## config.mk

```make
export PLATFORM = asap7
export DESIGN_NAME = fp_to_int_final_flat
export DESIGN_NICKNAME = d
export VERILOG_FILES = /design/src/rtl/fp_to_int_final_if.sv /design/src/rtl/fp_to_int_final.sv /design/src/flat_wrapper.sv
export SDC_FILE = /design/constraint.sdc
export NUM_CORES = 1
export LEC_CHECK = 0
export ABC_CLOCK_PERIOD_IN_PS = 400
export BUFFER_PORTS_ARGS = -buffer_cell BUFx2_ASAP7_75t_R
export CAP_MARGIN = 20
export CORE_MARGIN = 3
export CORE_UTILIZATION = 43
export CORNER = BC
export CTS_BUF_LIST = BUFx4_ASAP7_75t_R
export DETAILED_ROUTE_END_ITERATION = 6
export HOLD_SLACK_MARGIN = 10.0
export SLEW_MARGIN = 20
export SYNTH_ARGS = -nofsm -noshare
export SYNTH_HDL_FRONTEND = slang
export SYNTH_SLANG_ARGS = --single-unit
export TNS_END_PERCENT = 1
```

## constraint.sdc

```tcl
# times in ps, capacitances in fF
create_clock -name clk -period 400 [get_ports clk]
set_clock_uncertainty 15 [all_clocks]
set_input_delay 40 -clock clk [delete_from_list [all_inputs] [get_ports clk]]
set_output_delay 40 -clock clk [all_outputs]
set_load 1 [all_outputs]
```

## src/rtl/fp_to_int_final_if.sv

```systemverilog
// Start/ready/busy handshake bundle for the float-to-int32 converter.
interface fp_to_int_final_if;
   logic        start;
   logic [31:0] A;
   logic        ready;
   logic        busy;
   logic [31:0] Y;
   logic        invalid;
   logic        inexact;

   modport master (output start, A, input ready, busy, Y, invalid, inexact);
   modport slave  (input start, A, output ready, busy, Y, invalid, inexact);
endinterface

```

## src/rtl/fp_to_int_final.sv

```systemverilog
// IEEE-754 single to int32 converter, round-to-nearest-even, saturating.
// The significand is aligned one bit per clock, so latency tracks the exponent.
module fp_to_int_final (
   input logic             clk,
   input logic             rst_n,
   fp_to_int_final_if.slave bus
);
   typedef enum logic [1:0] {IDLE, CHECK, SHIFT, ROUND} state_t;

   state_t      state;
   logic [31:0] a_q;
   logic [31:0] mag;
   logic        guard;
   logic        sticky;
   logic        left;
   logic [4:0]  n;

   logic        sgn;
   logic [7:0]  ex;
   logic [22:0] frac;
   logic [31:0] sat_y;
   logic [31:0] mag_rnd;
   logic [7:0]  shamt;

   assign sgn   = a_q[31];
   assign ex    = a_q[30:23];
   assign frac  = a_q[22:0];
   assign sat_y = sgn ? 32'h8000_0000 : 32'h7FFF_FFFF;
   // Unbiased exponent minus 23 is ex-150; its magnitude is the shift count.
   assign shamt   = (ex >= 8'd150) ? (ex - 8'd150) : (8'd150 - ex);
   assign mag_rnd = mag + {31'd0, guard & (sticky | mag[0])};

   always_ff @(posedge clk) begin
      if (!rst_n) begin
         state       <= IDLE;
         bus.ready   <= 1'b0;
         bus.busy    <= 1'b0;
         bus.Y       <= 32'd0;
         bus.invalid <= 1'b0;
         bus.inexact <= 1'b0;
         a_q         <= 32'd0;
         mag         <= 32'd0;
         guard       <= 1'b0;
         sticky      <= 1'b0;
         left        <= 1'b0;
         n           <= 5'd0;
      end else begin
         bus.ready <= 1'b0;
         case (state)
            IDLE: begin
               if (bus.start) begin
                  a_q      <= bus.A;
                  bus.busy <= 1'b1;
                  state    <= CHECK;
               end
            end
            CHECK: begin
               if (ex == 8'hFF && frac != 23'd0) begin
                  bus.Y       <= 32'h7FFF_FFFF;
                  bus.invalid <= 1'b1;
                  bus.inexact <= 1'b0;
                  bus.ready   <= 1'b1;
                  bus.busy    <= 1'b0;
                  state       <= IDLE;
               end else if (ex == 8'hFF || (ex >= 8'd158 && a_q != 32'hCF00_0000)) begin
                  bus.Y       <= sat_y;
                  bus.invalid <= 1'b1;
                  bus.inexact <= 1'b0;
                  bus.ready   <= 1'b1;
                  bus.busy    <= 1'b0;
                  state       <= IDLE;
               end else if (a_q == 32'hCF00_0000) begin
                  bus.Y       <= 32'h8000_0000;
                  bus.invalid <= 1'b0;
                  bus.inexact <= 1'b0;
                  bus.ready   <= 1'b1;
                  bus.busy    <= 1'b0;
                  state       <= IDLE;
               end else if (ex < 8'd126) begin
                  bus.Y       <= 32'd0;
                  bus.invalid <= 1'b0;
                  bus.inexact <= |a_q[30:0];
                  bus.ready   <= 1'b1;
                  bus.busy    <= 1'b0;
                  state       <= IDLE;
               end else begin
                  mag    <= {8'd0, 1'b1, frac};
                  guard  <= 1'b0;
                  sticky <= 1'b0;
                  left   <= (ex > 8'd150);
                  n      <= shamt[4:0];
                  state  <= (shamt == 8'd0) ? ROUND : SHIFT;
               end
            end
            SHIFT: begin
               if (left) begin
                  mag <= mag << 1;
               end else begin
                  sticky <= sticky | guard;
                  guard  <= mag[0];
                  mag    <= mag >> 1;
               end
               n <= n - 5'd1;
               if (n == 5'd1) state <= ROUND;
            end
            ROUND: begin
               // mag_rnd stays below 2^31 for every exponent reaching here.
               bus.Y       <= sgn ? (32'd0 - mag_rnd) : mag_rnd;
               bus.invalid <= 1'b0;
               bus.inexact <= guard | sticky;
               bus.ready   <= 1'b1;
               bus.busy    <= 1'b0;
               state       <= IDLE;
            end
            default: state <= IDLE;
         endcase
      end
   end
endmodule

```

## src/flat_wrapper.sv

```systemverilog
// flat-port wrapper written by rule: the top's interface ports become plain ports
module fp_to_int_final_flat 
  (clk, rst_n, bus_start, bus_A, bus_ready, bus_busy, bus_Y, bus_invalid, bus_inexact);
  fp_to_int_final_if bus_i ();
  input logic clk;
  input logic rst_n;
  input wire logic [$bits(bus_i.start)-1:0] bus_start;
  input wire logic [$bits(bus_i.A)-1:0] bus_A;
  output wire logic [$bits(bus_i.ready)-1:0] bus_ready;
  output wire logic [$bits(bus_i.busy)-1:0] bus_busy;
  output wire logic [$bits(bus_i.Y)-1:0] bus_Y;
  output wire logic [$bits(bus_i.invalid)-1:0] bus_invalid;
  output wire logic [$bits(bus_i.inexact)-1:0] bus_inexact;
  assign bus_i.start = bus_start;
  assign bus_i.A = bus_A;
  assign bus_ready = bus_i.ready;
  assign bus_busy = bus_i.busy;
  assign bus_Y = bus_i.Y;
  assign bus_invalid = bus_i.invalid;
  assign bus_inexact = bus_i.inexact;
  fp_to_int_final u_core (.clk(clk), .rst_n(rst_n), .bus(bus_i));
endmodule
```

==> impl_metrics.json, run 1 <==
{
  "worstPathCellList": "OR5x1 -> OR4x1 -> OR4x1 -> AO21x1 -> AND4x1 -> AO21x1 -> XOR2x2 -> AO32x1",
  "synth_warnings": 1,
  "grt_setup_unrepaired": "no",
  "core.rowCount": 56,
  "grt_usage_pct": 5.730,
  "main_synth_ff_type": "DFFHQNx1_ASAP7_75t_R",
  "route.m3.wl_um": 982,
  "number_of_global_route_vias_before_repair": 6785,
  "tritoncts_buffer_count": 9,
  "async_flop_share_pct": 0,
  "fillCellCount": 1174,
  "areaGrowthSynthToFinish_pct": 10.25,
  "combined_area_of_all_synthesized_cells_um2": 102.9,
  "fin_nets": 944,
  "port_buffers": 70,
  "buffers_and_inverters_on_the_worst_path": 0,
  "synth.most_common_cell": "DFFHQNx1_ASAP7_75t_R",
  "critical_path.slowest_cell": "DFFHQNx1_ASAP7_75t_R",
  "grt_overflow_total": 0,
  "final_period_minus_worst_setup_slack_ps": 346.5,
  "critical_path.max_fanout": 13,
  "cp.arrival_ps": 374,
  "m4_wirelength_um": 241,
  "endpoint_kind": "flip-flop",
  "timing.final.hold_violations": 0,
  "initial_utilization_pct": 44.09,
  "n_antenna_cell": 0,
  "setup_violations": 0,
  "post_cts_hold_buffer_count": 64,
  "ant_nets": 0,
  "core_um2": 233.5,
  "synth.ff_latch_count": 110,
  "final.period_utilization_pct": 86.62,
  "max_slew.worst_pin.slew_ps": 194.6,
  "fp.dieH_um": 21.47,
  "max-cap-violations": 0,
  "cts_tree": "built",
  "yosysTopAreaCell": "DFFHQNx1_ASAP7_75t_R",
  "worst-endpoint-required_ps": 428,
  "vias_per_cell": 7.504,
  "run_status": "finished clean",
  "p_leak_nw": 73.35,
  "detail_route.drc_violations": 0,
  "critPathMaxStageDelay_ps": 60,
  "startpoint_types": "flip-flop",
  "ratio_of_cells_with_drive_above_1_in_the_final_layout_pct": 43.76,
  "htree_levels": 3,
  "post-cts-setup-buffer-count": 0,
  "powerDensity_nw_per_um2": 9624,
  "grt_first_pass_wirelength_um": 3507,
  "fin_tns_setup_ps": 0,
  "clk_pin_slew_worst_paths_ps": 28,
  "floorplan.die_area_um2": 461.1,
  "ctsRootBufferMaster": "BUFx4_ASAP7_75t_R",
  "post-synth-top-area-fraction_pct": 31.16,
  "routed_wl_um": 2269,
  "post-layout-total-power_mw": 1.092,
  "first_pass_iters": 4,
  "number_of_instances_in_the_synthesized_netlist": 824,
  "commonest_cells_in_the_netlist": "DFFHQNx1_ASAP7_75t_R (110), AO21x1_ASAP7_75t_R (87), OA211x2_ASAP7_75t_R (73), BUFx2_ASAP7_75t_R (69), INVx1_ASAP7_75t_R (66)",
  "synth_fp_nets": 859,
  "ios": 71,
  "vdd_drop_max_mv": 2.432,
  "hp-class": "in2reg",
  "half_perimeter_wire_length_after_detailed_placement_um": 1676,
  "clockBufferDepth": 2,
  "synth.avg_cell_area_um2": 0.1249,
  "cpLargestDelayFamily": "simple AND/OR/NAND/NOR gates",
  "ctsResizeCount": 0,
  "fmax_mhz": 2886,
  "sequential_share_of_the_synthesized_area_pct": 31.16,
  "route.layer.m2.wl_um": 1010,
  "maxSlewViolCount": 0,
  "wl_per_cell_um": 2.212,
  "clock_latency_ps": 54,
  "worst_slew_margin_rel_pct": 39.19,
  "fp.dieW_um": 21.47,
  "synth_cell_type_count": 38,
  "cts.sinks": 110,
  "critical_path_class": "reg2reg",
  "detailroute.via_count": 7699,
  "drtIter0Drc": 227,
  "grt_max_degree": 85,
  "finalWeightedCongestion": 0.5552,
  "synth.top_cells.by_area": "DFFHQNx1_ASAP7_75t_R (31%), OA211x2_ASAP7_75t_R (8.3%), AO21x1_ASAP7_75t_R (7.4%), BUFx2_ASAP7_75t_R (4.9%), AND2x2_ASAP7_75t_R (4.8%)"
}
-- logic make-up (layout without fill, tap and decap cells) --
family	count (synthesis)	in the layout	synth area share (%)
compound gates	273	273	29.92
xor+xnor	46	46	7.180
buf+inv	146	236	8.908
flops	110	110	31.16
simple gates	249	249	22.83
-- state kept, by name (all words and copies together) (netlist names), 2 cells and up --
| name | flops |
|---|---|
| u_core.a_q | 32 |
| u_core.bus.Y | 32 |
| u_core.mag | 32 |
| u_core.n | 5 |
| u_core.state | 2 |
-- final cells by class --
cell class	count	area (um2)	area share, %
multi-input cells	568	61.76	54.41
flip-flops and latches	110	32.08	28.26
repair buffers	154	11.45	10.08
clock inverters	7	1.152	1.015
well taps	112	3.266	2.877
clock buffers	9	0.9185	0.8093
inverters	66	2.887	2.543
-- layout by cell type (no fill, tap or decap), drive strengths merged --
master and instances:
DFFHQN 110, AOI211 1, AOI221 4, NAND2 49, OAI21 3, BUF 163
OR2 15, AO31 3, CKINVDC 2, AO32 4, OA31 2, AND5 7
AOI21 34, AOI22 2, AO221 25, XOR2 19, AO22 6, OR4 19
AND4 18, INV 71, NOR3 9, OR5 2, OR3 25, XNOR2 27
NOR2 23, OA211 73, OAI22 2, AND2 57, AND3 25, AO21 88
OA21 26
-- stage by stage --
step | worst slack, ps | area (um2) | utilization, % | std cells | hold WS [ps]
2_1_floorplan | 74.04 | 102.9 | - | 824 | 25.67
3_3_place_gp | 59.43 | 106.4 | 45.57 | 941 | 27.49
3_5_place_dp | 56.54 | 106.4 | 45.57 | 941 | 28.28
4_1_cts | 55.04 | 113.1 | 48.45 | 1021 | 11.38
5_1_grt | 43.89 | 113.5 | 48.61 | 1026 | 10.98
6_report | 53.53 | 113.5 | 48.61 | 1026 | 13.02
-- path summary, 6_finish.rpt --
path	from	to	slack, ps	cells after the start
setup / recovery	u_core.mag[1]$_SDFFE_PN0P_	u_core.bus.Y[22]$_SDFFE_PN0P_	54	8
hold / removal	bus_A[4]	u_core.a_q[4]$_SDFFE_PN0P_	13	4
setup reg to reg	u_core.mag[1]$_SDFFE_PN0P_	u_core.bus.Y[22]$_SDFFE_PN0P_	54	8
hold reg to reg	u_core.bus.Y[24]$_SDFFE_PN0P_	u_core.bus.Y[24]$_SDFFE_PN0P_	29	1
-- worst min-delay path, delay by kind of cell --
kind	cells	cell delay (ps)
buf+inv	3	34
compound gates	1	21
-- where the power goes --
group          switching (mW)  internal (mW)  total, mW
Combinational           0.159          0.193      0.352
Clock                   0.166         0.0714      0.237
Sequential             0.0374          0.466      0.503
-- metal layers --
| layer | global-route usage [%] | up-vias | share of wire [%] |
|---|---|---|---|
| M7 | 0 | - | 0 |
| M6 | 0 | 0 | 0 |
| M5 | 1.179 | 0 | 1.5 |
| M4 | 2.146 | 34 | 11 |
| M3 | 10.07 | 380 | 43 |
| M2 | 14.60 | 4199 | 45 |
| M1 | - | 3086 | - |
Note: power is estimated with default switching activity, not from simulation.
==> run 2: changes to the inputs <==
CELL_PAD_IN_SITES_DETAIL_PLACEMENT = 1   (was unset)
CELL_PAD_IN_SITES_GLOBAL_PLACEMENT = 1   (was unset)
PLACE_DENSITY_LB_ADDON = 0.1   (was unset)
==> impl_metrics.json, run 2 (synthesis gave the netlist of run 1 again) <==
{
  "vdd_drop_max_mv": 2.514,
  "post_route_setup_slack_ps": 54.36,
  "cts_tree": "built",
  "p_leak_nw": 73.88,
  "fp.dieW_um": 21.47,
  "hp-class": "in2reg",
  "finalWeightedCongestion": 0.5548,
  "worst_hold_launch": "bus_A[6]",
  "critical_path.max_fanout": 13,
  "core_um2": 233.5,
  "maxUsedRoutingLayer": "M5",
  "regToRegEndpoint": "u_core.bus.Y[22]$_SDFFE_PN0P_",
  "run_status": "finished clean",
  "flip_flop_and_latch_area_um2": 32.08,
  "grt_max_degree": 85,
  "fin_worst_hold_slack_ps": 12.60,
  "fin_tns_setup_ps": 0,
  "startpoint_types": "flip-flop",
  "post-cts-setup-buffer-count": 0,
  "place_inst": 942,
  "worst-endpoint-required_ps": 429,
  "hold_depth": 4,
  "place_ws_ps": 53.65,
  "core.rowCount": 56,
  "tritoncts_buffer_count": 9,
  "areaGrowthSynthToFinish_pct": 10.93,
  "half_perimeter_wire_length_after_detailed_placement_um": 1834,
  "endpoint_kind": "flip-flop",
  "route.m3.wl_um": 1158,
  "setup_violations": 0,
  "n_antenna_cell": 0,
  "timing.final.hold_violations": 0,
  "critPathMaxStageDelay_ps": 62,
  "finish.cell_count_without_fillers": 1027,
  "fp.dieH_um": 21.47,
  "grt_overflow_total": 0,
  "ant_nets": 0,
  "worst_slew_margin_rel_pct": 38.82,
  "grt_setup_unrepaired": "no",
  "cts.sinks": 110,
  "ios": 71,
  "detailroute.via_count": 7702,
  "critical_path.slowest_cell": "DFFHQNx1_ASAP7_75t_R",
  "multiInputGateArea_um2": 61.76,
  "wl_per_cell_um": 2.454,
  "maxSlewViolCount": 0,
  "reg2reg_from": "u_core.mag[5]$_SDFFE_PN0P_",
  "number_of_global_route_vias_before_repair": 7272,
  "drtIter0Drc": 252,
  "clock_latency_ps": 54,
  "layout_common_cells": "BUFx2_ASAP7_75t_R (139), DFFHQNx1_ASAP7_75t_R (110), AO21x1_ASAP7_75t_R (87)",
  "port_buffers": 70,
  "ctsRootBufferMaster": "BUFx4_ASAP7_75t_R",
  "initial_utilization_pct": 44.09,
  "htree_levels": 3,
  "top_flop_regs": "u_core.a_q (32), u_core.bus.Y (32), u_core.mag (32)",
  "powerDensity_nw_per_um2": 9689,
  "ratio_of_cells_with_drive_above_1_in_the_final_layout_pct": 43.83,
  "whs_endpoint": "u_core.a_q[6]$_SDFFE_PN0P_",
  "vias_per_cell": 7.500,
  "worstPathCellList": "OR3x2 -> OR4x1 -> OR4x1 -> AO21x1 -> AND4x1 -> AO21x1 -> XOR2x2 -> AO32x1",
  "grt_first_pass_wirelength_um": 3910,
  "route.layer.m2.wl_um": 1091,
  "reg2reg_setup_slack_ps": 54,
  "critical_path_class": "reg2reg",
  "first_pass_iters": 7,
  "floorplan.die_area_um2": 461.1,
  "postLayoutCoreUtil_pct": 48.91,
  "mostFrequentLayoutCell": "BUFx2_ASAP7_75t_R",
  "max_slew.worst_pin.slew_ps": 195.8,
  "grt_usage_pct": 6.447,
  "clk_pin_slew_worst_paths_ps": 29,
  "final.period_utilization_pct": 86.41,
  "fillCellCount": 1569,
  "final_period_minus_worst_setup_slack_ps": 345.6,
  "max-cap-violations": 0,
  "clockBufferDepth": 2,
  "fin_nets": 945,
  "routed_wl_um": 2520,
  "reg2regPathDepth": 8,
  "detail_route.drc_violations": 0,
  "m4_wirelength_um": 236,
  "fmax_mhz": 2893,
  "cp.arrival_ps": 375
}
-- run 2: cell types whose count changed in the layout (fill, tap and decap cells not counted) --
cell                      change
BUFx3_ASAP7_75t_R             -1
INVx8_ASAP7_75t_R             -1
INVx4_ASAP7_75t_R             +1
CKINVDCx6p67_ASAP7_75t_R      +1
CKINVDCx10_ASAP7_75t_R        +1
INVx6_ASAP7_75t_R             +1
INVx2_ASAP7_75t_R             -1
BUFx6f_ASAP7_75t_R            +2
INVx5_ASAP7_75t_R             -2
-- run 2: worst max-delay path: cells and delay by family, from the launching register on --
kind            cells  cell delay, ps
compound gates      3              68
flops               1              62
simple gates        4             164
xor+xnor            1              24
-- run 2: worst max-delay path by stage --
stage | from | to | cells past startpoint
after floorplan | u_core.mag[2]$_SDFFE_PN0P_ | u_core.bus.Y[31]$_SDFFE_PN0P_ | 11
after global placement | u_core.mag[5]$_SDFFE_PN0P_ | u_core.bus.Y[30]$_SDFFE_PN0P_ | 8
after detailed placement | u_core.mag[5]$_SDFFE_PN0P_ | u_core.bus.Y[30]$_SDFFE_PN0P_ | 8
after CTS | u_core.mag[5]$_SDFFE_PN0P_ | u_core.bus.Y[22]$_SDFFE_PN0P_ | 8
after global routing | u_core.mag[5]$_SDFFE_PN0P_ | u_core.bus.Y[25]$_SDFFE_PN0P_ | 8
final | u_core.mag[5]$_SDFFE_PN0P_ | u_core.bus.Y[22]$_SDFFE_PN0P_ | 8
-- run 2: cell type report --
class                           count  share of cell area [%]
Multi-Input combinational cell    568                   54.08
Sequential cell                   110                   28.09
Timing Repair Buffer              155                   10.20
Tap cell                          112                   2.860
Inverter                           66                   2.528
Clock inverter                      7                   1.443
Clock buffer                        9                  0.8043
-- run 2: per-stage QoR --
step / power, mW / cell area [um2]
after global routing: 1.142 / 114.2
final: 1.107 / 114.2
after global placement: 0.8568 / 106.6
after floorplan: 0.8136 / 102.9
after CTS: 1.110 / 113.8
after detailed placement: 0.8608 / 106.6
-- run 2: timing repair --
action / in CTS / in global routing
hold buffers: 64 / 5
resized for setup: 0 / 0
endpoints found under the hold margin: 32 / 5
-- run 2: power by group --
group | total, mW | internal (mW) | leakage (nW) | switching [mW]
Sequential | 0.503 | 0.466 | 17.9 | 0.0373
Combinational | 0.355 | 0.192 | 54.5 | 0.162
Clock | 0.249 | 0.0750 | 1.45 | 0.174
Total | 1.11 | 0.733 | 73.9 | 0.373
-- run 2: per-layer routing --
layer,vias up,global-route usage (%)
M3,294,12.27
M2,4287,15.33
M4,33,2.601
M7,-,0
M6,0,0
M5,0,1.128
M1,3088,-
==> run 3: changes to the inputs <==
CORE_UTILIZATION = 49   (was 43)
==> impl_metrics.json, run 3 (synthesis gave the netlist of run 1 again) <==
{
  "run_status": "finished clean",
  "flip_flop_and_latch_area_um2": 32.08,
  "startpoint_types": "flip-flop",
  "number_of_global_route_vias_before_repair": 7371,
  "power.clock.fraction_pct": 22.5,
  "max-cap-violations": 0,
  "port_buffers": 70,
  "ios": 71,
  "post_route_setup_slack_ps": 52.13,
  "first_pass_iters": 4,
  "fp.dieH_um": 20.49,
  "multiInputGateArea_um2": 61.76,
  "m4_wirelength_um": 238,
  "floorplan.die_area_um2": 420.0,
  "p_leak_nw": 73.85,
  "share_seq_of_total_power_pct": 45.5,
  "drtIter0Drc": 221,
  "fp.dieW_um": 20.49,
  "core.rowCount": 52,
  "fin_nets": 945,
  "switchingPower_mw": 0.3735,
  "setup_violations": 0,
  "critical_path.max_fanout": 13,
  "route.m3.wl_um": 1151,
  "fillCellCount": 1459,
  "internal-power_mw": 0.7333,
  "route.layer.m2.wl_um": 1016,
  "powerDensity_nw_per_um2": 9712,
  "critical_path_class": "reg2reg",
  "vdd_drop_max_mv": 2.661,
  "fin_tns_setup_ps": 0,
  "initial_utilization_pct": 50.86,
  "timing.final.hold_violations": 0,
  "half_perimeter_wire_length_after_detailed_placement_um": 1750,
  "routed_wl_um": 2447,
  "grt_overflow_total": 0,
  "final.period_utilization_pct": 86.97,
  "detail_route.drc_violations": 0,
  "max_slew.worst_pin.slew_ps": 194.5,
  "grt_max_degree": 85,
  "area_after_dpl_um2": 106.4,
  "grt_usage_pct": 6.956,
  "maxSlewViolCount": 0,
  "htree_levels": 3,
  "power.switching_fraction_pct": 33.75,
  "worst_hold_launch": "bus_A[4]",
  "grt_first_pass_wirelength_um": 3829,
  "cts.sinks": 110,
  "ctsRootBufferMaster": "BUFx4_ASAP7_75t_R",
  "buffers_and_inverters_on_the_worst_path": 0,
  "clk_pin_slew_worst_paths_ps": 31,
  "tritoncts_buffer_count": 9,
  "critical_path.slowest_cell": "DFFHQNx1_ASAP7_75t_R",
  "layout_common_cells": "BUFx2_ASAP7_75t_R (139), DFFHQNx1_ASAP7_75t_R (110), AO21x1_ASAP7_75t_R (87)",
  "reg2reg_from": "u_core.mag[5]$_SDFFE_PN0P_",
  "grt_setup_unrepaired": "no",
  "worstPathCellList": "OR3x2 -> OR4x1 -> OR4x1 -> AO21x1 -> AND4x2 -> OA211x2 -> OR3x1 -> AOI221x1",
  "detailroute.via_count": 7885,
  "areaGrowthSynthToFinish_pct": 10.71,
  "design_area_um2": 114.0,
  "ratio_of_cells_with_drive_above_1_in_the_final_layout_pct": 43.83,
  "ant_nets": 0,
  "wl_per_cell_um": 2.401,
  "place_ws_ps": 55.57,
  "critPathMaxStageDelay_ps": 63,
  "postLayoutCoreUtil_pct": 56.30,
  "cp.arrival_ps": 374,
  "cts_tree": "built",
  "mostFrequentLayoutCell": "BUFx2_ASAP7_75t_R",
  "core_um2": 202.4,
  "vias_per_cell": 7.738,
  "fmax_mhz": 2875,
  "hp-class": "in2reg",
  "top_flop_regs": "u_core.a_q (32), u_core.bus.Y (32), u_core.mag (32)",
  "clock_latency_ps": 55,
  "finalWeightedCongestion": 0.5471,
  "worstSetupStartpoint": "u_core.mag[5]$_SDFFE_PN0P_",
  "worst-endpoint-required_ps": 427,
  "fin_worst_hold_slack_ps": 12.35,
  "path_common_cell": "OR4x1_ASAP7_75t_R",
  "worst_slew_margin_rel_pct": 39.21,
  "cpLargestDelayFamily": "simple AND/OR/NAND/NOR gates",
  "final_period_minus_worst_setup_slack_ps": 347.9,
  "ctsResizeCount": 0,
  "clockBufferDepth": 2,
  "combinational_cell_fraction_of_total_power_pct": 32.0,
  "endpoint_kind": "flip-flop",
  "n_antenna_cell": 0
}
run 3: final timing paths:
path / end / slack [ps] / cells past startpoint
setup reg to reg: u_core.bus.Y[25]$_SDFFE_PN0P_ / 52 / 8
hold / removal: u_core.a_q[4]$_SDFFE_PN0P_ / 12 / 4
setup / recovery: u_core.bus.Y[25]$_SDFFE_PN0P_ / 52 / 8
hold reg to reg: u_core.bus.Y[21]$_SDFFE_PN0P_ / 29 / 1
run 3: worst reg2reg max path, delay by kind of cell (launching register included):
| kind | cells | stage delay, ps |
|---|---|---|
| and+or+nand+nor | 5 | 192 |
| AOI/OAI and AO/OA | 3 | 67 |
| DFF | 1 | 63 |
run 3: area by class of cell:
| cell class | instances | share of cell area, % |
|---|---|---|
| clock buffers | 9 | 0.8059 |
| clock inverters | 7 | 1.446 |
| flip-flops and latches | 110 | 28.14 |
| repair buffers | 155 | 10.22 |
| inverters | 66 | 2.533 |
| multi-input cells | 568 | 54.19 |
| well taps | 104 | 2.661 |
run 3: metrics by stage:
step | power, mW | instances
after floorplan | 0.8136 | 824
after global placement | 0.8547 | 934
after detailed placement | 0.8592 | 934
after CTS | 1.108 | 1014
after global routing | 1.141 | 1019
final | 1.107 | 1019
run 3: power by group through the flow:
stage | registers (mW) | logic [mW] | clock network [mW]
after floorplan | 0.501 | 0.313 | 0
after global placement | 0.518 | 0.336 | 0
after detailed placement | 0.519 | 0.340 | 0
after CTS | 0.503 | 0.354 | 0.251
after global routing | 0.506 | 0.371 | 0.264
final | 0.503 | 0.354 | 0.249
run 3: per-layer routing:
layer | GRT usage [%] | up-vias | share of wire [%]
M7 | 0 | - | 0
M6 | 0 | 0 | 0
M5 | 1.356 | 0 | 1.7
M4 | 2.315 | 36 | 9.7
M3 | 13.56 | 368 | 47
M2 | 16.43 | 4393 | 42
M1 | - | 3088 | -
run 3: timing repair:
item,in CTS,in global routing
hold buffers,64,5
setup buffers,0,0
hold endpoints to repair,32,5
